--- config.mk ---
export PLATFORM = ihp-sg13g2
export DESIGN_NAME = fpnew_result_collector
export DESIGN_NICKNAME = d
export VERILOG_FILES = /design/src/rtl/fpnew_pkg.sv /design/src/rtl/hub_sync_fifo.sv /design/src/rtl/fpnew_result_collector.sv
export SDC_FILE = /design/constraint.sdc
export NUM_CORES = 1
export LEC_CHECK = 0
export BUFFER_PORTS_ARGS = -buffer_cell sg13g2_buf_2
export CAP_MARGIN = 20
export CORE_MARGIN = 30
export CORE_UTILIZATION = 64
export DETAILED_ROUTE_END_ITERATION = 12
export PLACE_DENSITY_LB_ADDON = 0.15
export SYNTH_ARGS = -nofsm -noshare
export SYNTH_HDL_FRONTEND = slang
export SYNTH_SLANG_ARGS = --single-unit
--- constraint.sdc ---
create_clock -name clk_i -period 2.6 [get_ports clk_i]
set_clock_uncertainty 0.05 [all_clocks]
set_input_delay 0.65 -clock clk_i [delete_from_list [all_inputs] [get_ports clk_i]]
set_output_delay 0.65 -clock clk_i [all_outputs]
set_load 0.005 [all_outputs]
--- src/rtl/fpnew_pkg.sv ---
`default_nettype none
// +----------------------------------------------------------------------------+
// | fpnew_pkg                                                                  |
// | Shared FPU types used by the result collector.                             |
// | Revision: 1.0                                                              |
// +----------------------------------------------------------------------------+
package fpnew_pkg;

    // RISC-V exception flags: invalid, divide-by-zero, overflow, underflow, inexact.
    typedef struct packed {
        logic NV;
        logic DZ;
        logic OF;
        logic UF;
        logic NX;
    } status_t;

endpackage : fpnew_pkg
`default_nettype wire

--- src/rtl/hub_sync_fifo.sv ---
`default_nettype none
// +----------------------------------------------------------------------------+
// | hub_sync_fifo                                                              |
// | Generic in-order FIFO with flush and occupancy count; head read from store.|
// | Revision: 1.0                                                              |
// +----------------------------------------------------------------------------+
module hub_sync_fifo #(
    parameter int DataWidth = 32,
    parameter int Depth     = 4
) (
    input  logic                   clk_i,
    input  logic                   rst_i,
    input  logic                   flush_i,
    input  logic                   push_i,
    input  logic [DataWidth-1:0]   data_i,
    input  logic                   pop_i,
    output logic [DataWidth-1:0]   data_o,
    output logic [$clog2(Depth):0] count_o,
    output logic                   full_o,
    output logic                   empty_o
);

    localparam int c_ptr_w = $clog2(Depth);
    localparam int c_cnt_w = c_ptr_w + 1;

    logic [DataWidth-1:0] mem_q [Depth];
    logic [DataWidth-1:0] mem_d [Depth];
    logic [c_ptr_w-1:0]   rd_ptr_q, rd_ptr_d;
    logic [c_ptr_w-1:0]   wr_ptr_q, wr_ptr_d;
    logic [c_cnt_w-1:0]   count_q, count_d;

    logic w_push;
    logic w_pop;

    assign full_o  = (count_q == c_cnt_w'(Depth));
    assign empty_o = (count_q == '0);
    assign count_o = count_q;
    assign data_o  = mem_q[rd_ptr_q];

    assign w_push = push_i && !full_o;
    assign w_pop  = pop_i && !empty_o;

    // Depth is a power of two, so pointers wrap by natural overflow;
    // full vs. empty is resolved by the count, never by pointer equality.
    always_comb begin
        mem_d    = mem_q;
        rd_ptr_d = rd_ptr_q;
        wr_ptr_d = wr_ptr_q;
        count_d  = count_q;
        if (flush_i) begin
            rd_ptr_d = '0;
            wr_ptr_d = '0;
            count_d  = '0;
        end else begin
            if (w_push) begin
                mem_d[wr_ptr_q] = data_i;
                wr_ptr_d        = wr_ptr_q + c_ptr_w'(1);
            end
            if (w_pop) begin
                rd_ptr_d = rd_ptr_q + c_ptr_w'(1);
            end
            count_d = count_q + c_cnt_w'(w_push) - c_cnt_w'(w_pop);
        end
    end

    always_ff @(posedge clk_i) begin
        if (rst_i) begin
            for (int i = 0; i < Depth; i++) begin
                mem_q[i] <= '0;
            end
            rd_ptr_q <= '0;
            wr_ptr_q <= '0;
            count_q  <= '0;
        end else begin
            mem_q    <= mem_d;
            rd_ptr_q <= rd_ptr_d;
            wr_ptr_q <= wr_ptr_d;
            count_q  <= count_d;
        end
    end

endmodule : hub_sync_fifo
`default_nettype wire

--- src/rtl/fpnew_result_collector.sv ---
`default_nettype none
// +----------------------------------------------------------------------------+
// | fpnew_result_collector                                                     |
// | Buffers FPU result beats in order and accumulates sticky fflags.           |
// | Revision: 1.0                                                              |
// +----------------------------------------------------------------------------+
module fpnew_result_collector
    import fpnew_pkg::*;
#(
    parameter int Width    = 32,
    parameter int TagWidth = 1,
    parameter int Depth    = 4
) (
    input  logic                   clk_i,
    input  logic                   rst_i,
    input  logic                   flush_i,
    input  logic                   fpu_valid_i,
    output logic                   fpu_ready_o,
    input  logic [Width-1:0]       fpu_result_i,
    input  status_t                fpu_status_i,
    input  logic [TagWidth-1:0]    fpu_tag_i,
    output logic                   rsp_valid_o,
    input  logic                   rsp_ready_i,
    output logic [Width-1:0]       rsp_result_o,
    output status_t                rsp_status_o,
    output logic [TagWidth-1:0]    rsp_tag_o,
    output status_t                fflags_o,
    input  logic                   fflags_clr_i,
    output logic [$clog2(Depth):0] count_o
);

    typedef struct packed {
        logic [Width-1:0]    result;
        status_t             status;
        logic [TagWidth-1:0] tag;
    } payload_t;

    localparam int c_payload_w = $bits(payload_t);

    payload_t w_wr_payload;
    payload_t w_rd_payload;
    logic     w_full;
    logic     w_empty;
    logic     w_push;
    logic     w_pop;
    status_t  fflags_q, fflags_d;

    // Ready comes only from registered occupancy, never from rsp_ready_i.
    assign fpu_ready_o = !w_full;
    assign rsp_valid_o = !w_empty;
    assign w_push      = fpu_valid_i && fpu_ready_o;
    assign w_pop       = rsp_valid_o && rsp_ready_i;

    assign w_wr_payload = '{result: fpu_result_i, status: fpu_status_i, tag: fpu_tag_i};

    hub_sync_fifo #(
        .DataWidth (c_payload_w),
        .Depth     (Depth)
    ) u_fifo (
        .clk_i   (clk_i),
        .rst_i   (rst_i),
        .flush_i (flush_i),
        .push_i  (w_push),
        .data_i  (w_wr_payload),
        .pop_i   (w_pop),
        .data_o  (w_rd_payload),
        .count_o (count_o),
        .full_o  (w_full),
        .empty_o (w_empty)
    );

    assign rsp_result_o = w_rd_payload.result;
    assign rsp_status_o = w_rd_payload.status;
    assign rsp_tag_o    = w_rd_payload.tag;

    // A beat accepted on a flush cycle is discarded but its flags still count.
    always_comb begin
        fflags_d = fflags_clr_i ? status_t'('0) : fflags_q;
        if (w_push) begin
            fflags_d = status_t'(fflags_d | fpu_status_i);
        end
    end

    always_ff @(posedge clk_i) begin
        if (rst_i) begin
            fflags_q <= '0;
        end else begin
            fflags_q <= fflags_d;
        end
    end

    assign fflags_o = fflags_q;

endmodule : fpnew_result_collector
`default_nettype wire

### Word-level counts from Yosys, hierarchy flattened

Index checks and enable logic that the tools add are counted.

* register bits: 164
* input port bits: 44
* output and inout bits: 48
* word-level logic and storage cells: 42

* $add $sub $neg: 4
* $lt $le $gt $ge: 3
* equality and inequality tests: 1
* multiplexer cells: 8
* bitwise gates (word level): 4
* reductions and logical operators: 10

Operators by type and width (number)
* 152-bit bitwise mux: 1
* 38-bit two-way mux: 3
* 38-bit binary-select mux with 2-bit select: 1
* 38-bit demux with 2-bit select: 1
* 5-bit two-way mux: 2
* 3-bit greater-or-equal comparator, second input constant: 2
* 2-bit inverter with 3-bit output: 2
* 1-bit logical AND: 5
* 5-bit OR: 1
* 2-bit by 1-bit adder with 2-bit output, second input constant: 2
* 3-bit by 1-bit adder with 3-bit output: 1
* 3-bit equality test, second input constant: 1
* 3-bit zero test: 1
* 3-bit by 1-bit less-than comparator with 1-bit output, second input constant: 1
* 3-bit by 1-bit subtractor with 3-bit output: 1
* 1-bit zero test: 2
* 2-bit AND reduction: 1
* 2-bit OR reduction: 1
* 1-bit inverter: 1

### Longest topological paths before layout

Gate-level depths: netlist of run 1.

* word-level depth: 6
* mapped depth: 9
* gate-level depth less buffers: 5

### Modules after synthesis

A second synthesis of run 1 with hierarchy kept.

* cell total of the unflattened synthesis: 670
* area, all modules: 15431.5 sq um

By module, submodules not included
* hub_sync_fifo: instances 1, cells an instance 645, area an instance 14996.0 sq um, seq. area each 7789.2 sq um
* fpnew_result_collector: instances 1, cells an instance 25, area an instance 435.5 sq um, seq. area each 244.9 sq um

### Least setup slack after synthesis of run 1

Ideal clock, no wire load.

* path kind: reg2out
* start point: register u_fifo.rd_ptr_q[0]
* end point: output port rsp_result_o[0]
* arrival: 728 ps
* data required time: 1900 ps
* path slack: 1172 ps
* stages on the path, launching flop included: 4
* path buffers: 2
* cells stage by stage: dfrbpq_1 buf_1 buf_2 mux4_1

* longest elaborated chain between the ends: 4

Ends and longest elaborated chain
* start: declaration: RTL line hub_sync_fifo.sv:28 `logic [c_ptr_w-1:0] rd_ptr_q, rd_ptr_d;`
* start signal: assignment: RTL line hub_sync_fifo.sv:76 `rd_ptr_q <= rd_ptr_d;`
* 2-bit inverter with 3-bit output (not written as such): RTL line hub_sync_fifo.sv:38 `assign data_o = mem_q[rd_ptr_q];`
* 38-bit binary-select mux with 2-bit select: RTL line hub_sync_fifo.sv:38
* 38-bit two-way mux (not written as such) (2 in series): RTL line hub_sync_fifo.sv:38
* end: declaration: RTL line fpnew_result_collector.sv:24 `output logic [Width-1:0] rsp_result_o,`

Every way passes these cells. The select of a mux whose other input is x is not followed.

### Final worst setup path of run 1

* start point: register u_fifo.rd_ptr_q[0]
* end point: output port rsp_result_o[26]

Same word-level chain as after synthesis.

==> flow_summary.yaml, run 1 <==
placement:
  place_area_sq_um: 17400
  dp_hpwl_um: 25500
  numPortBuffers: 91
  gp_congestion: 0.518
  place_ws_ps: 605
synth:
  yosysSeqAreaShare_pct: 51.5
  syn_avg_cell_area_sq_um: 18.9
  synth_comb_area_leader: "compound AO/OA/AOI/OAI gates"
  yosys.area_share.simple_pct: 11.5
  synth_seq_cells: 164
  synth-xor-area-share_pct: 0.372
  synth.top_cell.area_share_pct: 51.5
  synthTopCellsByArea: "dfrbpq_1 (51%), a21oi_1 (9.4%), nand3_1 (9.4%), mux4_1 (9.3%), o21ai_1 (9.1%)"
  synthFlopType: "dfrbpq_1"
  synth_area_sq_um: 15600
  synth.largest_area_cell: "dfrbpq_1"
  yosysWarnings: 1
  synthMuxAreaShare_pct: 9.28
  synth_compound_area_share_pct: 18.7
  yosysUniqueCellTypes: 34
  netlist_instances: 827
finish:
  nets: 1221
  final_cell_mix: "dfrbpq_1 (164), tiehi (164), nand3_1 (162), a21oi_1 (162), o21ai_1 (156)"
  layout-drive-gt1-share_pct: 13.4
  synthToLayoutAreaGrowth_pct: 21.3
  finalInstanceArea_sq_um: 18900
  n_antenna_cell: 0
timing:
  tightest_slew_ps: 445
  rsz0062_at_grt: "no"
  drv_fanout: 1
  finalSetupViolCount: 0
  relSlewSlack_pct: 82.3
  finalMaxSlewViolations: 0
  finalHoldViolations: 0
  period_needed_ps: 2290
  fmax_ghz: 0.436
  period_share_pct: 88.2
  whs_ps: 253
  totalNegativeSetupSlack_ps: 0
  finalWorstSetupSlack_ps: 306
critical_path:
  critical_path_arrival_ps: 1590
  r2r.worst_path.cells: 9
  crit_path_end_kind: "output pin"
  cp.required_ps: 1900
  crit_type: "flop to output pin"
  cp_max_fo: 6
  start_kind: "flop"
  r2r_start: "u_fifo.count_o[2]"
  reg2reg_to: "u_fifo.mem_q[21]"
  regToRegSetupSlack_ps: 690
  cp-startpoint: "u_fifo.rd_ptr_q[0]"
clock_tree:
  postCtsSetupBuffers: 0
  root_buffer: "buf_8"
  cts_made_buffers: 49
  clkLatencyLatePin_ps: 370
  clk_pin_slew_worst_paths_ps: 30
  cts_tree: "done"
  cts_hold_buffers: 0
  clockBufferDepth: 3
  htreeDepth: 5
  cts_resized: 0
  cts.sinks: 164
floorplan:
  core_region_area_sq_um: 24100
  row_count: 41
  fp.dieH_um: 216
  ios: 92
  start_util_pct: 64.7
  tapCellCount: 0
  fp.dieW_um: 216
  die_area_sq_um: 46700
drt:
  drc: 0
  firstDrtPassIters: 4
  wl_per_cell_um: 29.2
  drt_iter0_drc: 650
  via_count: 7679
  routed_wl_um: 34500
  routed_via_density: 6.51
  antenna_left: 0
hold_path:
  min_path_type: "flop to flop"
  hp-start: "fflags_o[4]"
  holdPathStages: 2
  whs_endpoint: "fflags_o[4]"
outcome:
  status: "complete, but fails checks"
  failed_checks: "fanout limit"
power:
  p_leak_nw: 435
  ir_drop_mv: 8.41
  power_density_nw_per_um2: 340
grt:
  grt_pass1_wl_um: 53900
  gr-total-overflow: 0
  grt_max_degree: 17
  grt_usage_pct: 9.65
  grt_pass1_vias: 7736
  antenna_found_initial: 0
job:
  cap_violations: 0
cell type report:
type / count / area [sq um]
inverters: 6 / 52.6
flip-flops and latches: 164 / 8030
clock inverters: 4 / 21.8
clock buffers: 49 / 1500
repair buffers: 236 / 1900
multi-input cells: 556 / 6220
tie cells: 164 / 1190
fillers: 1003 / 5180
per-stage QoR:
step | instances | utilization (%) | power [mW]
after floorplan | 990 | - | 3.67
after global placement | 1126 | 72.2 | 3.77
after detailed placement | 1126 | 72.2 | 3.78
after CTS | 1179 | 78.5 | 6.43
after global routing | 1179 | 78.5 | 6.58
final | 1179 | 78.5 | 6.43
worst max-delay path by stage:
stage          slack, ps  cells past startpoint               end
6_report             310                      4  rsp_result_o[26]
5_1_grt              250                      4  rsp_result_o[30]
3_3_place_gp         620                      7  u_fifo.mem_q[63]
4_1_cts              310                      4  rsp_result_o[30]
2_1_floorplan       1170                      3   rsp_result_o[0]
3_5_place_dp         610                      7  u_fifo.mem_q[60]
cells in the mapped netlist (2+ instances only):
library cell	n
nor3_2	4
dfrbpq_1	164
a21oi_1	162
o21ai_1	156
nand2b_2	2
or2_1	2
buf_8	16
buf_1	32
nand3_1	162
nand2_1	3
and2_1	3
mux4_1	38
inv_1	3
xor2_1	3
nand2b_1	5
nor2_1	5
buf_2	20
buf_4	31
kinds of logic after synthesis:
kind of cell | after synthesis
and+or+nand+nor | 193
xor gates and xnor gates | 4
AOI/OAI and AO/OA | 321
DFF | 164
buffers and inverters | 106
other | 1
muxes | 38
state kept, by name (all words and copies together), names as in the netlist:
signal / count
u_fifo.rd_ptr_q: 2
u_fifo.count_o: 3
u_fifo.wr_ptr_q: 2
u_fifo.mem_q: 152
fflags_o: 5
layer usage:
| metal | GRT usage, % | wire [um] | part of all wire, % | vias up |
|---|---|---|---|---|
| Metal5 | 0 | 38 | 0.11 | - |
| Metal2 | 25.3 | 18400 | 53 | 3622 |
| Metal3 | 14.3 | 14600 | 42 | 282 |
| Metal1 | - | - | - | 3765 |
| Metal4 | 0.174 | 1410 | 4.1 | 10 |
where the power goes:
part / total (mW) / internal (mW) / switching [mW]
Sequential: 3.49 / 3.47 / 0.0167
Clock: 2.67 / 1.83 / 0.846
Combinational: 0.268 / 0.111 / 0.156
Total: 6.43 / 5.41 / 1.02
critical path: stages (launching register included):
cell and delay [ps]:
dfrbpq_1 270, buf_1 250, buf_1 300, mux4_1 320, buf_2 90
(Power assumes the default switching activity.)
==> inputs of run 2 (changes only) <==
- SYNTH_HIERARCHICAL: unset -> 1
==> run 2 against run 1 <==
The run still ends with fanout limit unresolved. Sequential power about the same. Critical path depth down 1. Cell area fell by 0.60%. Wire length down 19%. Setup slack worse by 36 ps. Count of clock-buffer cells in the layout did not move. Synthesized area down 1.1%. Non-clock buffer count is 62 lower. Combinational power grew 1%. Register-to-register slack gained 100 ps. Die area fell by 0.80%.
==> flow_summary.yaml, run 2 <==
power:
  switching_share_pct: 15.5
  power_frac_comb_pct: 4.2
  p_leak_nw: 467
  power_frac_seq_pct: 54.2
  clkPwrFrac_pct: 41.6
  ir_drop_mv: 3.22
  power_density_nw_per_um2: 342
  net-switching-power_mw: 1.00
  internal_power_mw: 5.44
clock_tree:
  clk_pin_slew_worst_paths_ps: 30
  clkLatencyLatePin_ps: 370
  root_buffer: "buf_8"
  cts_tree: "done"
  cts_resized: 0
  htreeDepth: 5
  clockBufferDepth: 3
  cts.sinks: 164
  cts_hold_buffers: 0
  postCtsSetupBuffers: 0
  cts_made_buffers: 49
grt:
  gr-total-overflow: 0
  grt_max_degree: 17
  grt_pass1_wl_um: 42900
  grt_usage_pct: 8.13
  grt_pass1_vias: 6147
  antenna_found_initial: 0
floorplan:
  start_util_pct: 64.2
  core_region_area_sq_um: 24000
  ios: 92
  die_area_sq_um: 46300
  fp.dieW_um: 215
  fp.dieH_um: 215
  row_count: 41
  tapCellCount: 0
timing:
  period_share_pct: 89.6
  fmax_ghz: 0.429
  drv_fanout: 1
  totalNegativeSetupSlack_ps: 0
  period_needed_ps: 2330
  finalSetupViolCount: 0
  rsz0062_at_grt: "no"
  finalMaxSlewViolations: 0
  relSlewSlack_pct: 81.3
  finalHoldViolations: 0
  tightest_slew_ps: 470
synth:
  synthTopCellsByArea: "dfrbpq_1 (52%), mux2_1 (18%), nor2b_1 (11%), mux4_1 (9.4%), buf_8 (2.0%)"
  yosysMostFrequentCell: "nor2b_1"
  netlist_instances: 670
  syn_avg_cell_area_sq_um: 23.0
  synth_area_sq_um: 15400
  yosysUniqueCellTypes: 32
  synth_seq_cells: 164
  yosysWarnings: 4
  synth.top_cell.area_share_pct: 52.1
  synth_commonest_cells: "nor2b_1 (195), dfrbpq_1 (164), mux2_1 (153)"
  synth.largest_area_cell: "dfrbpq_1"
  yosysSeqAreaShare_pct: 52.1
  synthFlopType: "dfrbpq_1"
finish:
  n_antenna_cell: 0
  layout-drive-gt1-share_pct: 15.7
  layout_commonest_cell: "nor2b_1"
  final_cell_mix: "nor2b_1 (195), dfrbpq_1 (164), tiehi (164)"
  nFillCells: 908
  largest_reg_flops: 152
  synthToLayoutAreaGrowth_pct: 21.9
  regMostFlops: "u_fifo/mem_q"
  finalInstanceArea_sq_um: 18800
  nets: 1043
hold_path:
  hp-start: "fflags_o[3]"
  min_path_type: "flop to flop"
critical_path:
  crit_type: "flop to output pin"
  cp_max_fo: 8
  cp-startpoint: "u_fifo/rd_ptr_q[1]"
  crit_buf_inv: 2
  critical_path_arrival_ps: 1630
  crit_path_max_incr_delay_ps: 450
  r2r_start: "u_fifo/count_o[0]"
  crit_path_end_kind: "output pin"
  path_cells: "buf_1, mux4_1, buf_2"
  crit_slowest_cell: "buf_1"
  start_kind: "flop"
  cp_top_family: "buffers and inverters"
  cp.required_ps: 1900
drt:
  firstDrtPassIters: 4
  wl_metal4_um: 303
  drc: 0
  routed_wl_um: 27700
  antenna_left: 0
  drt_iter0_drc: 204
  wl_metal2_um: 15600
  metal3RoutedLength_um: 11800
  via_count: 5587
  wl_per_cell_um: 27.7
  routed_via_density: 5.58
outcome:
  status: "complete, but fails checks"
  failed_checks: "fanout limit"
job:
  cap_violations: 0
placement:
  place_area_sq_um: 17300
  dp_hpwl_um: 20800
  gp_congestion: 0.535
  numPortBuffers: 91
## run 2: cell types whose count changed after synthesis, sizes merged, moves of 3 or more
cell	before	now
mux2	0	153
nor3	5	1
and2	3	0
nand3	162	4
nor2b	1	195
buf	100	58
a21oi	162	11
nand3b	0	6
o21ai	156	2
## run 2: area by class of cell
| class | count | area [sq um] | area share (%) |
|---|---|---|---|
| clock inverters | 4 | 21.8 | 0.116 |
| clock buffers | 49 | 1500 | 8.00 |
| flip-flops and latches | 164 | 8030 | 42.7 |
| repair buffers | 174 | 1470 | 7.79 |
| multi-input cells | 440 | 6550 | 34.8 |
| tie cells | 164 | 1190 | 6.33 |
| inverters | 6 | 38.1 | 0.203 |
## run 2: cells by family (layout without fill, tap and decap cells)
| group | after synthesis | after routing | synth area share, % |
|---|---|---|---|
| mux | 191 | 191 | 27.4 |
| flops | 164 | 164 | 52.1 |
| simple gates | 232 | 232 | 14.0 |
| buf+inv | 64 | 233 | 5.37 |
| compound gates | 14 | 14 | 0.847 |
| xor+xnor | 3 | 3 | 0.282 |
| other cells | 2 | 164 | 0.0941 |
## run 2: worst paths after layout
kind | to | slack, ps | cells after the start
worst max-delay path | rsp_result_o[9] | 270 | 3
worst min-delay path | fflags_o[3] | 250 | 2
worst max register to register | u_fifo/mem_q[50] | 790 | 11
worst min register to register | fflags_o[3] | 250 | 2
## run 2: worst register-to-register path: stages (launching register included)
cell,delay (ps)
dfrbpq_1,260
nor2_2,80
nand2_2,80
inv_4,40
nor2b_1,70
buf_1,170
inv_1,90
nor2_2,80
nand4_1,210
buf_1,210
buf_2,180
mux2_1,160
## run 2: power by group through the flow
stage | Combinational [mW] | Clock [mW] | Sequential (mW)
after detailed placement | 0.267 | 0 | 3.52
after global placement | 0.262 | 0 | 3.51
final | 0.272 | 2.68 | 3.49
after floorplan | 0.192 | 0 | 3.51
after CTS | 0.269 | 2.70 | 3.49
after global routing | 0.299 | 2.80 | 3.49
## run 2: metrics by stage
| step | setup WS (ps) | instances | hold WS [ps] | util (%) | power (mW) |
|---|---|---|---|---|---|
| 2_1_floorplan | 956 | 832 | 228 | - | 3.70 |
| 3_3_place_gp | 482 | 948 | 236 | 71.9 | 3.78 |
| 3_5_place_dp | 454 | 948 | 242 | 71.9 | 3.78 |
| 4_1_cts | 257 | 1001 | 249 | 78.3 | 6.45 |
| 5_1_grt | 183 | 1001 | 262 | 78.3 | 6.59 |
| 6_report | 270 | 1001 | 250 | 78.3 | 6.44 |
## run 2: metal layers
metal   share of wire, %  up-vias  GRT usage (%)
Metal5             0.036        -              0
Metal3                43       59           12.4
Metal1                 -     2975              -
Metal4               1.1        2         0.0192
Metal2                56     2551           21.0
